## src/rtl/uart_cmd_pkg.sv

```systemverilog
// Shared types and default constants for the UART host-command decoder.
package uart_cmd_pkg;

    typedef enum logic [1:0] {
        IDLE = 2'd0,
        CMD  = 2'd1,
        DATA = 2'd2,
        DONE = 2'd3
    } state_e;

    localparam logic [7:0] HEAD_DEF   = 8'h55;
    localparam logic [7:0] CMD_WR_DEF = 8'hAA;
    localparam logic [7:0] CMD_RD_DEF = 8'hA5;

    localparam int unsigned CLK_HZ        = 50_000_000;
    localparam int unsigned BAUD          = 9600;
    localparam int unsigned BITS_PER_BYTE = 10;   // start + 8 data + stop

    // Inter-byte timeout expressed in clock cycles for a number of byte-times.
    function automatic int unsigned timeout_cycles(input int unsigned clk_hz,
                                                   input int unsigned baud,
                                                   input int unsigned n_bytes);
        return n_bytes * BITS_PER_BYTE * (clk_hz / baud);
    endfunction

    // Two byte-times at 9600 baud, 50 MHz -> 104160 cycles.
    localparam int unsigned TIMEOUT_DEF = timeout_cycles(CLK_HZ, BAUD, 2);

endpackage

```

## src/rtl/uart_cmd_decode.sv

```systemverilog
// Parses framed host commands (HEAD, CMD, payload) from the UART byte stream
// and drives the SDRAM write FIFO plus write/read trigger pulses.
//
//   state | meaning
//   IDLE  | waiting for HEAD; other bytes dropped silently
//   CMD   | HEAD seen, waiting for the command byte
//   DATA  | write command seen, pushing WR_LEN payload bytes
//   DONE  | last payload byte pushed; one cycle to raise wr_trig
module uart_cmd_decode
    import uart_cmd_pkg::*;
#(
    parameter logic [7:0]  HEAD    = HEAD_DEF,
    parameter logic [7:0]  CMD_WR  = CMD_WR_DEF,
    parameter logic [7:0]  CMD_RD  = CMD_RD_DEF,
    parameter int unsigned WR_LEN  = 4,
    parameter int unsigned TIMEOUT = TIMEOUT_DEF
) (
    input  logic       sclk,
    input  logic       s_rst,
    input  logic [7:0] rx_data,
    input  logic       po_flag,
    output logic       wfifo_wr_en,
    output logic [7:0] wfifo_data,
    output logic       wr_trig,
    output logic       rd_trig,
    output logic       frame_err,
    output logic       busy
);

    localparam int unsigned    GW       = (TIMEOUT > 2) ? $clog2(TIMEOUT) : 1;
    localparam logic [GW-1:0]  GAP_MAX  = GW'(TIMEOUT - 1);
    localparam logic [7:0]     LAST_IDX = 8'(WR_LEN - 1);

    state_e        state_q, state_d;
    logic [7:0]    cnt_q, cnt_d;
    logic [GW-1:0] gap_q, gap_d;
    logic          wr_en_q, wr_en_d;
    logic [7:0]    data_q, data_d;
    logic          wr_trig_q, wr_trig_d;
    logic          rd_trig_q, rd_trig_d;
    logic          err_q, err_d;
    logic          busy_q, busy_d;
    logic [GW-1:0] gap_inc;

    // State, counters and all outputs are registered; reset clears everything.
    always_ff @(posedge sclk or posedge s_rst) begin
        if (s_rst) begin
            state_q   <= IDLE;
            cnt_q     <= '0;
            gap_q     <= '0;
            wr_en_q   <= 1'b0;
            data_q    <= '0;
            wr_trig_q <= 1'b0;
            rd_trig_q <= 1'b0;
            err_q     <= 1'b0;
            busy_q    <= 1'b0;
        end else begin
            state_q   <= state_d;
            cnt_q     <= cnt_d;
            gap_q     <= gap_d;
            wr_en_q   <= wr_en_d;
            data_q    <= data_d;
            wr_trig_q <= wr_trig_d;
            rd_trig_q <= rd_trig_d;
            err_q     <= err_d;
            busy_q    <= busy_d;
        end
    end

    // Next-state, counter and next-output decode; a byte always beats the timeout.
    always_comb begin
        state_d   = state_q;
        cnt_d     = cnt_q;
        gap_d     = '0;
        wr_en_d   = 1'b0;
        data_d    = data_q;
        wr_trig_d = 1'b0;
        rd_trig_d = 1'b0;
        err_d     = 1'b0;
        gap_inc   = (gap_q == GAP_MAX) ? gap_q : gap_q + GW'(1);

        unique case (state_q)
            IDLE: begin
                if (po_flag && rx_data == HEAD) begin
                    state_d = CMD;
                end
            end
            CMD: begin
                if (po_flag) begin
                    if (rx_data == CMD_WR) begin
                        state_d = DATA;
                        cnt_d   = '0;
                    end else if (rx_data == CMD_RD) begin
                        rd_trig_d = 1'b1;
                        state_d   = IDLE;
                    end else begin
                        // A repeated HEAD is also an error: no resync.
                        err_d   = 1'b1;
                        state_d = IDLE;
                    end
                end else if (gap_q == GAP_MAX) begin
                    err_d   = 1'b1;
                    state_d = IDLE;
                end else begin
                    gap_d = gap_inc;
                end
            end
            DATA: begin
                if (po_flag) begin
                    wr_en_d = 1'b1;
                    data_d  = rx_data;
                    cnt_d   = cnt_q + 8'd1;
                    if (cnt_q == LAST_IDX) begin
                        state_d = DONE;
                    end
                end else if (gap_q == GAP_MAX) begin
                    // Already-pushed bytes stay in the FIFO; consumer flushes on error.
                    err_d   = 1'b1;
                    state_d = IDLE;
                end else begin
                    gap_d = gap_inc;
                end
            end
            DONE: begin
                wr_trig_d = 1'b1;
                state_d   = IDLE;
            end
            default: begin
                state_d = IDLE;
            end
        endcase

        busy_d = (state_d != IDLE);
    end

    assign wfifo_wr_en = wr_en_q;
    assign wfifo_data  = data_q;
    assign wr_trig     = wr_trig_q;
    assign rd_trig     = rd_trig_q;
    assign frame_err   = err_q;
    assign busy        = busy_q;

endmodule

```

## config.mk

```make
export PLATFORM = asap7
export DESIGN_NAME = uart_cmd_decode
export DESIGN_NICKNAME = d
export VERILOG_FILES = /design/src/rtl/uart_cmd_pkg.sv /design/src/rtl/uart_cmd_decode.sv
export SDC_FILE = /design/constraint.sdc
export NUM_CORES = 1
export LEC_CHECK = 0
export BUFFER_PORTS_ARGS = -buffer_cell BUFx2_ASAP7_75t_R
export CAP_MARGIN = 5
export CORE_UTILIZATION = 35
export CORNER = BC
export DETAILED_ROUTE_END_ITERATION = 10
export GPL_TIMING_DRIVEN = 0
export MAX_ROUTING_LAYER = M5
export PLACE_DENSITY = 0.54
export SLEW_MARGIN = 0
export SYNTH_ARGS = -nofsm -noshare
export SYNTH_HDL_FRONTEND = slang
export SYNTH_SLANG_ARGS = --single-unit
```

## constraint.sdc

```tcl
# times in ps, capacitances in fF
create_clock -name sclk -period 380 [get_ports sclk]
set_input_delay 19 -clock sclk [delete_from_list [all_inputs] [get_ports sclk]]
set_output_delay 19 -clock sclk [all_outputs]
set_load 5 [all_outputs]
```

Yosys cells after proc, flatten, opt, wreduce, memory -nomap -nowiden

Cells that the tools add are included.

Input bits: 11
Word-level logic and storage cells: 56
Flip-flop bits (word level): 40
Output and inout port bits: 13

Eq/ne operators: 11
Add/subtract/negate cells: 2
Reductions and logical operators: 7
Mux-type cells: 27

Operators with widths:

| operator                | count |
|---|---|
| $mux W17                | 3 |
| $mux W8                 | 3 |
| $add A17 B1 Y17 const B | 1 |
| $eq A17 B17 Y1 const B  | 1 |
| $eq A8 B8 Y1 const B    | 2 |
| $pmux W8 S2             | 1 |
| $mux W1                 | 12 |
| $mux W2                 | 6 |
| $add A8 B1 Y8 const B   | 1 |
| $eq A8 B2 Y1 const B    | 1 |
| $eq A8 B7 Y1 const B    | 1 |
| $pmux W2 S4             | 1 |
| $ne A2 B2 Y1 const B    | 3 |
| $eq A2 B2 Y1 const B    | 2 |
| $reduce_and A4 Y1       | 1 |
| $reduce_bool A2 Y1      | 2 |
| $eq A2 B1 Y1 const B    | 1 |
| $logic_not A2 Y1        | 1 |
| $pmux W1 S2             | 1 |
| $reduce_and A2 Y1       | 1 |
| $reduce_or A2 Y1        | 1 |
| $logic_and A1 B1 Y1     | 1 |

Longest topological paths before layout

Gate-level depths: netlist of the first run.

Depth after elaboration: 5
Depth in mapped cells: 6

Worst setup path before layout of the first run

Ideal clock, no wire load.

Kind: register to register
Start point: reg gap_q[0]
End point: reg gap_q[13]
Data required time: 365.2 ps
Library setup time: 14.8 ps
Stages on the path, launching flop included: 6
Path slack: 176.2 ps
Data arrival time: 189.0 ps
Clock period less this slack: 203.8 ps
Cells stage by stage: DFFASRHQNx1 -> OR4x2 -> OR4x1 -> OR4x1 -> NAND2x1 -> AND3x2

Cells in the longest elaborated chain, start to end: 4
Elaborated cells between the ends (all ways): 5
Those cells by class: add/sub: 1; eq/ne: 1; mux: 3

Ends and longest elaborated chain:

| item                                              | line                                                                  | source |
|---|---|---|
| start: declaration                                | uart_cmd_decode.sv:36                                                 | `logic [GW-1:0] gap_q, gap_d;` |
| start signal: assignment                          | uart_cmd_decode.sv:60                                                 | `gap_q <= gap_d;` |
| $add A17 B1 Y17 or $eq A17 B17 Y1 (tied branches) | uart_cmd_decode.sv:80, uart_cmd_decode.sv:101, uart_cmd_decode.sv:116 |  |
| $mux W17 (*)                                      | uart_cmd_decode.sv:101, uart_cmd_decode.sv:116                        |  |
| $mux W17 (*)                                      | uart_cmd_decode.sv:109                                                | `if (po_flag) begin` |
| $mux W17 (*)                                      | n/a                                                                   |  |
| net gap_d[13]                                     | uart_cmd_decode.sv:36                                                 |  |

Mark *: on every way through the listed nets, which the timed path passes. The rest lies on a longest branch.
A chain may end at the register's enable or synchronous reset.

Final worst setup path of the first run

Start point: reg gap_q[0]
End point: reg gap_q[16]

Same word-level chain as after synthesis.

==> impl_metrics.env, run 1 <==
export IMPL_hold_viol=0
export IMPL_path_clk_slew_ps=28
export IMPL_crit_end="gap_q[16]"
export IMPL_crit_path_top_delay_cell="DFFASRHQNx1"
export IMPL_fillerInstances=448
export IMPL_period_share=0.5765
export IMPL_post_route_util=0.4301
export IMPL_tritoncts="done"
export IMPL_ctsHoldBuffers=0
export IMPL_fmax_ghz=4.564
export IMPL_endpoint_kind="register"
export IMPL_port_buffers=22
export IMPL_clock_latency_ps=40
export IMPL_die_height_um=11.35
export IMPL_vias_per_cell=5.837
export IMPL_cts_made_buffers=5
export IMPL_ir_drop_mv=3.381
export IMPL_period_needed_ps=219.1
export IMPL_netlist_cell_type_count=30
export IMPL_place_congestion=0.5787
export IMPL_async_reset_ff_frac=1.000
export IMPL_syn_area_um2=30.59
export IMPL_grt_pass1_vias=1899
export IMPL_status="complete, no violations"
export IMPL_grt_overflow=0
export IMPL_synthCells=212
export IMPL_layout_common_cells="DFFASRHQNx1, TIEHIx1, INVx1"
export IMPL_crit_chain="OR5x1, OR2x2, OR4x1, XOR2x2, AND2x2"
export IMPL_grt_max_degree=41
export IMPL_cap_viol_max_count=0
export IMPL_max_clock_path_buffers=2
export IMPL_pin_count=24
export IMPL_worst_r2r_path_depth=5
export IMPL_power_leakage_nw=16.57
export IMPL_r2r_end="gap_q[16]"
export IMPL_hold_class="in -> reg"
export IMPL_final_max_slew_viol_count=0
export IMPL_postCtsResizedCells=0
export IMPL_synth_avg_cell_area_um2=0.1443
export IMPL_vias=2037
export IMPL_syn2layout_area_growth_pct=19.88
export IMPL_cp_start_kind="register"
export IMPL_crit_start="gap_q[0]"
export IMPL_ys_seq_elements=40
export IMPL_synth_flop_cell="DFFASRHQNx1"
export IMPL_r2r_start="gap_q[0]"
export IMPL_tightestPinTransition_ps=248.5
export IMPL_grt_pass1_wl_um=871
export IMPL_drtIter0Drc=26
export IMPL_p_per_area_nw_per_um2=13820
export IMPL_clkSinkCount=40
export IMPL_arrival_ps=246
export IMPL_grt_usage=0.07011
export IMPL_ant_nets=0
export IMPL_final_nets=291
export IMPL_root_buffer="BUFx2"
export IMPL_die_x_um=11.35
export IMPL_totalWireLength_um=531
export IMPL_cp_top_family="simple AND/OR/NAND/NOR gates"
export IMPL_yosysWarnings=1
export IMPL_cts_setup_buffers=0
export IMPL_drive_above_1_share=0.2598
export IMPL_critical_path_required_ps=407
export IMPL_cp_max_fo=6
export IMPL_finClkSkew_ps=3.606
export IMPL_drc=0
export IMPL_htreeDepth=2
export IMPL_ys_seq_area_frac=0.4957
export IMPL_worst_path_buf_inv=0
export IMPL_tns_ps=0
export IMPL_row_count=34
export IMPL_core_area_um2=85.26
export IMPL_setup_violations=0
export IMPL_rsz0062_at_grt="no"
export IMPL_insertedDiodeCount=0
export IMPL_dpl_hpwl_um=389.3
export IMPL_slew_headroom=0.2236
export IMPL_drtPass1Iterations=3
export IMPL_worstSetupPathType="reg -> reg"
export IMPL_routedWlPerCell_um=1.521
export IMPL_r2r_slack_ps=161
export IMPL_slowest_delay_ps=60
export IMPL_die_area_um2=128.8
export IMPL_start_util=0.3588
export IMPL_cp_depth=5
[kinds of logic (layout without fill, tap and decap cells)]
group / count (synthesis) / after routing / synth area share
simple gates: 100 / 100 / 0.3112
flops: 40 / 40 / 0.4957
buf+inv: 38 / 68 / 0.06339
compound gates: 29 / 29 / 0.1072
xor+xnor: 4 / 4 / 0.02097
other cells: 1 / 40 / 0.001430
[sequential cells by signal (all words and copies together) (netlist names)]
| register | cells |
|---|---|
| wfifo_data | 8 |
| cnt_q | 8 |
| rd_trig | 1 |
| frame_err | 1 |
| wfifo_wr_en | 1 |
| state_q | 2 |
| wr_trig | 1 |
| gap_q | 17 |
| busy | 1 |
[layer usage]
metal / wire, um / vias up / track usage
M4: 32 / 15 / 0.01767
M7: 0 / - / -
M5: 13 / 0 / 0.01632
M3: 251 / 60 / 0.1043
M2: 234 / 1150 / 0.1254
M1: - / 812 / -
M6: 0 / 0 / -
[area by class of cell]
cell class	instances	area [um^2]	share of cell area
multi-input combinational	133	13.44	0.3666
inverter	32	1.400	0.03817
tie	40	1.750	0.04771
buffer	6	0.5395	0.01471
clock inverter	1	0.07290	0.001988
sequential	40	15.16	0.4135
tap	68	1.983	0.05408
timing repair buffer	22	1.604	0.04374
clock buffer	7	0.7144	0.01948
[report_power, final]
group	internal [W]	switching, W	leakage (nW)
Combinational	0.0000884	0.000118	11.6
Sequential	0.000176	0.0000280	4.36
Clock	0.0000430	0.0000532	0.571
[worst min path at each step]
stage	cells after the start	to	start	slack, ps
after floorplan	3	wfifo_data[4]	rx_data[4]	31
after global placement	1	cnt_q[2]	cnt_q[2]	42
after detailed placement	1	cnt_q[2]	cnt_q[2]	42
after CTS	4	wfifo_data[0]	rx_data[0]	2
after global routing	4	wfifo_data[6]	rx_data[6]	2
final	4	wfifo_data[0]	rx_data[0]	2
[Yosys cell counts (all sizes together) (3+ instances only)]
| library cell | instances | area (um^2) |
|---|---|---|
| OR3 | 7 | 0.7144 |
| AND4 | 7 | 0.7144 |
| NOR2 | 5 | 0.4374 |
| AND3 | 21 | 1.852 |
| DFFASRHQN | 40 | 15.16 |
| OR4 | 15 | 1.560 |
| BUF | 6 | 0.5395 |
| XOR2 | 4 | 0.6415 |
| NAND2 | 25 | 2.187 |
| AO21 | 10 | 0.8748 |
| OR2 | 5 | 0.4666 |
| AOI21 | 4 | 0.4666 |
| INV | 32 | 1.400 |
| OR5 | 3 | 0.3499 |
| OA21 | 10 | 1.021 |
| AND2 | 9 | 0.8456 |
[worst register-to-register path: cells and delay by family (launching register included)]
kind,cells,stage delay (ps)
flops,1,60
xor+xnor,1,26
simple gates,4,120
[metrics by stage]
stage               cell area (um^2)  total power [W]  cells  setup WS, ps  hold slack, ps
finish                         36.67        0.0005066    349         160.9           2.365
global route                   36.67        0.0005250    349         156.8           1.502
CTS                            36.67        0.0005107    349         162.0           1.999
detailed placement             35.88        0.0004161    341         167.2           41.96
global placement               35.88        0.0004160    341         166.6           42.00
floorplan                      32.29        0.0003759    251         176.2           31.09
(Power assumes the default switching activity.)
==> run 2: changes to the inputs <==
==> constraint.sdc (replaced) <==
# times in ps, capacitances in fF
create_clock -name sclk -period 230 [get_ports sclk]
set_input_delay 11.5 -clock sclk [delete_from_list [all_inputs] [get_ports sclk]]
set_output_delay 11.5 -clock sclk [all_outputs]
set_load 5 [all_outputs]
==> run 2 against run 1 <==
Count of clock-buffer cells in the layout unchanged. Setup slack got worse by 150 ps. Register-to-register slack got worse by 150 ps. Fmax decreased by 0.14%. Non-clock buffer count increased by 9. Sequential power increased by 65%. Critical path type unchanged.
==> impl_metrics.env, run 2 (synthesized netlist as in run 1, its figures left out) <==
export IMPL_grt_usage=0.07174
export IMPL_slew_headroom=0.2267
export IMPL_arrival_ps=246
export IMPL_vias_per_cell=5.866
export IMPL_grt_pass1_vias=1949
export IMPL_critical_path_required_ps=257
export IMPL_htreeDepth=2
export IMPL_internal_power_w=0.0005107
export IMPL_endpoint_kind="register"
export IMPL_period_needed_ps=219.4
export IMPL_port_buffers=22
export IMPL_hold_viol=0
export IMPL_fmax_ghz=4.558
export IMPL_fillerInstances=446
export IMPL_r2r_slack_ps=11
export IMPL_hp_start="rx_data[4]"
export IMPL_seqPwrFrac=0.401
export IMPL_tightestPinTransition_ps=247.5
export IMPL_layout_common_cells="DFFASRHQNx1, TIEHIx1, BUFx2"
export IMPL_worstSetupPathType="reg -> reg"
export IMPL_die_area_um2=128.8
export IMPL_drtIter0Drc=33
export IMPL_vias=2100
export IMPL_die_x_um=11.35
export IMPL_cp_start_kind="register"
export IMPL_core_area_um2=85.26
export IMPL_root_buffer="BUFx2"
export IMPL_switching_share=0.3931
export IMPL_pin_count=24
export IMPL_row_count=34
export IMPL_regMostFlops="gap_q"
export IMPL_grt_pass1_wl_um=893
export IMPL_totalWireLength_um=543
export IMPL_path_clk_slew_ps=29
export IMPL_p_sw_w=0.0003308
export IMPL_dpl_hpwl_um=389.3
export IMPL_period_share=0.9539
export IMPL_hold_path_depth=5
export IMPL_post_dp_cell_area_um2=35.88
export IMPL_post_route_util=0.4378
export IMPL_insertedDiodeCount=0
export IMPL_hold_class="in -> reg"
export IMPL_timing_hold_ws_ps=6.946
export IMPL_final_max_slew_viol_count=0
export IMPL_cap_viol_max_count=0
export IMPL_worst_r2r_path_depth=5
export IMPL_clkPwrFrac=0.190
export IMPL_hold_end="wfifo_data[4]"
export IMPL_syn2layout_area_growth_pct=22.02
export IMPL_max_clock_path_buffers=2
export IMPL_drtPass1Iterations=2
export IMPL_grt_max_degree=41
export IMPL_final_nets=300
export IMPL_clock_latency_ps=40
export IMPL_finClkSkew_ps=4.009
export IMPL_r2r_end="gap_q[13]"
export IMPL_drc=0
export IMPL_routedWlPerCell_um=1.517
export IMPL_tritoncts="done"
export IMPL_crit_start="gap_q[0]"
export IMPL_ant_nets=0
export IMPL_tns_ps=0
export IMPL_place_congestion=0.5787
export IMPL_power_leakage_nw=16.97
export IMPL_final_area_um2=37.32
export IMPL_ir_drop_mv=5.571
export IMPL_rsz0062_at_grt="no"
export IMPL_clkSinkCount=40
export IMPL_power_frac_comb=0.409
export IMPL_r2r_start="gap_q[0]"
export IMPL_largest_reg_flops=17
export IMPL_cts_made_buffers=5
export IMPL_p_per_area_nw_per_um2=22540
export IMPL_status="complete, no violations"
export IMPL_drive_above_1_share=0.2828
export IMPL_die_height_um=11.35
export IMPL_power_w=0.0008415
export IMPL_grt_overflow=0
export IMPL_start_util=0.3588
export IMPL_cp_max_fo=6
export IMPL_setup_violations=0
## run 2: cell types whose count changed in the layout (fill, tap and decap cells not counted)
cell | previous run | this run
BUFx2 | 30 | 39
## run 2: area by class of cell
type	count	area [um^2]	area share
buffer	6	0.5395	0.01445
clock buffer	7	0.7144	0.01914
clock inverter	1	0.07290	0.001953
inverter	32	1.400	0.03750
multi-input combinational	133	13.44	0.3602
sequential	40	15.16	0.4062
tap	68	1.983	0.05312
tie	40	1.750	0.04688
timing repair buffer	31	2.260	0.06055
## run 2: layer usage
metal,GRT usage,wire length (um),vias up
M1,-,-,830
M2,0.1254,234,1188
M3,0.1078,257,63
M4,0.01863,35,19
M5,0.01799,16,0
M6,-,0,0
M7,-,0,-
## run 2: stage by stage
stage / std cells / setup WS [ps]
detailed placement: 341 / 17.20
finish: 358 / 10.61
CTS: 358 / 11.98
floorplan: 251 / 26.25
global route: 358 / 6.839
global placement: 341 / 16.61
## run 2: how the worst max path moves through the flow
stage           endpoint  slack, ps  cells after the start
3_3_place_gp   gap_q[13]         17                      5
6_report       gap_q[13]         11                      5
3_5_place_dp   gap_q[13]         17                      5
5_1_grt        gap_q[16]          7                      5
2_1_floorplan  gap_q[13]         26                      5
4_1_cts        gap_q[13]         12                      5
## run 2: power groups by stage
stage          Sequential (W)  Clock [W]  Combinational (W)
6_report             0.000337   0.000160           0.000344
3_3_place_gp         0.000345          0           0.000342
4_1_cts              0.000338   0.000163           0.000347
2_1_floorplan        0.000340          0           0.000281
3_5_place_dp         0.000345          0           0.000343
5_1_grt              0.000341   0.000169           0.000361
## run 2: what timing repair did
item / in CTS / in global routing
resized for setup: 0 / 0
endpoints found under the hold margin: 10 / 0
setup buffers: 0 / 0
hold buffers: 9 / 0
## run 2: critical path, stage by stage (launching register included)
cell	delay [ps]
DFFASRHQNx1	60
OR4x2	42
OR4x1	39
OR4x1	33
NAND2x1	9
AND3x2	21
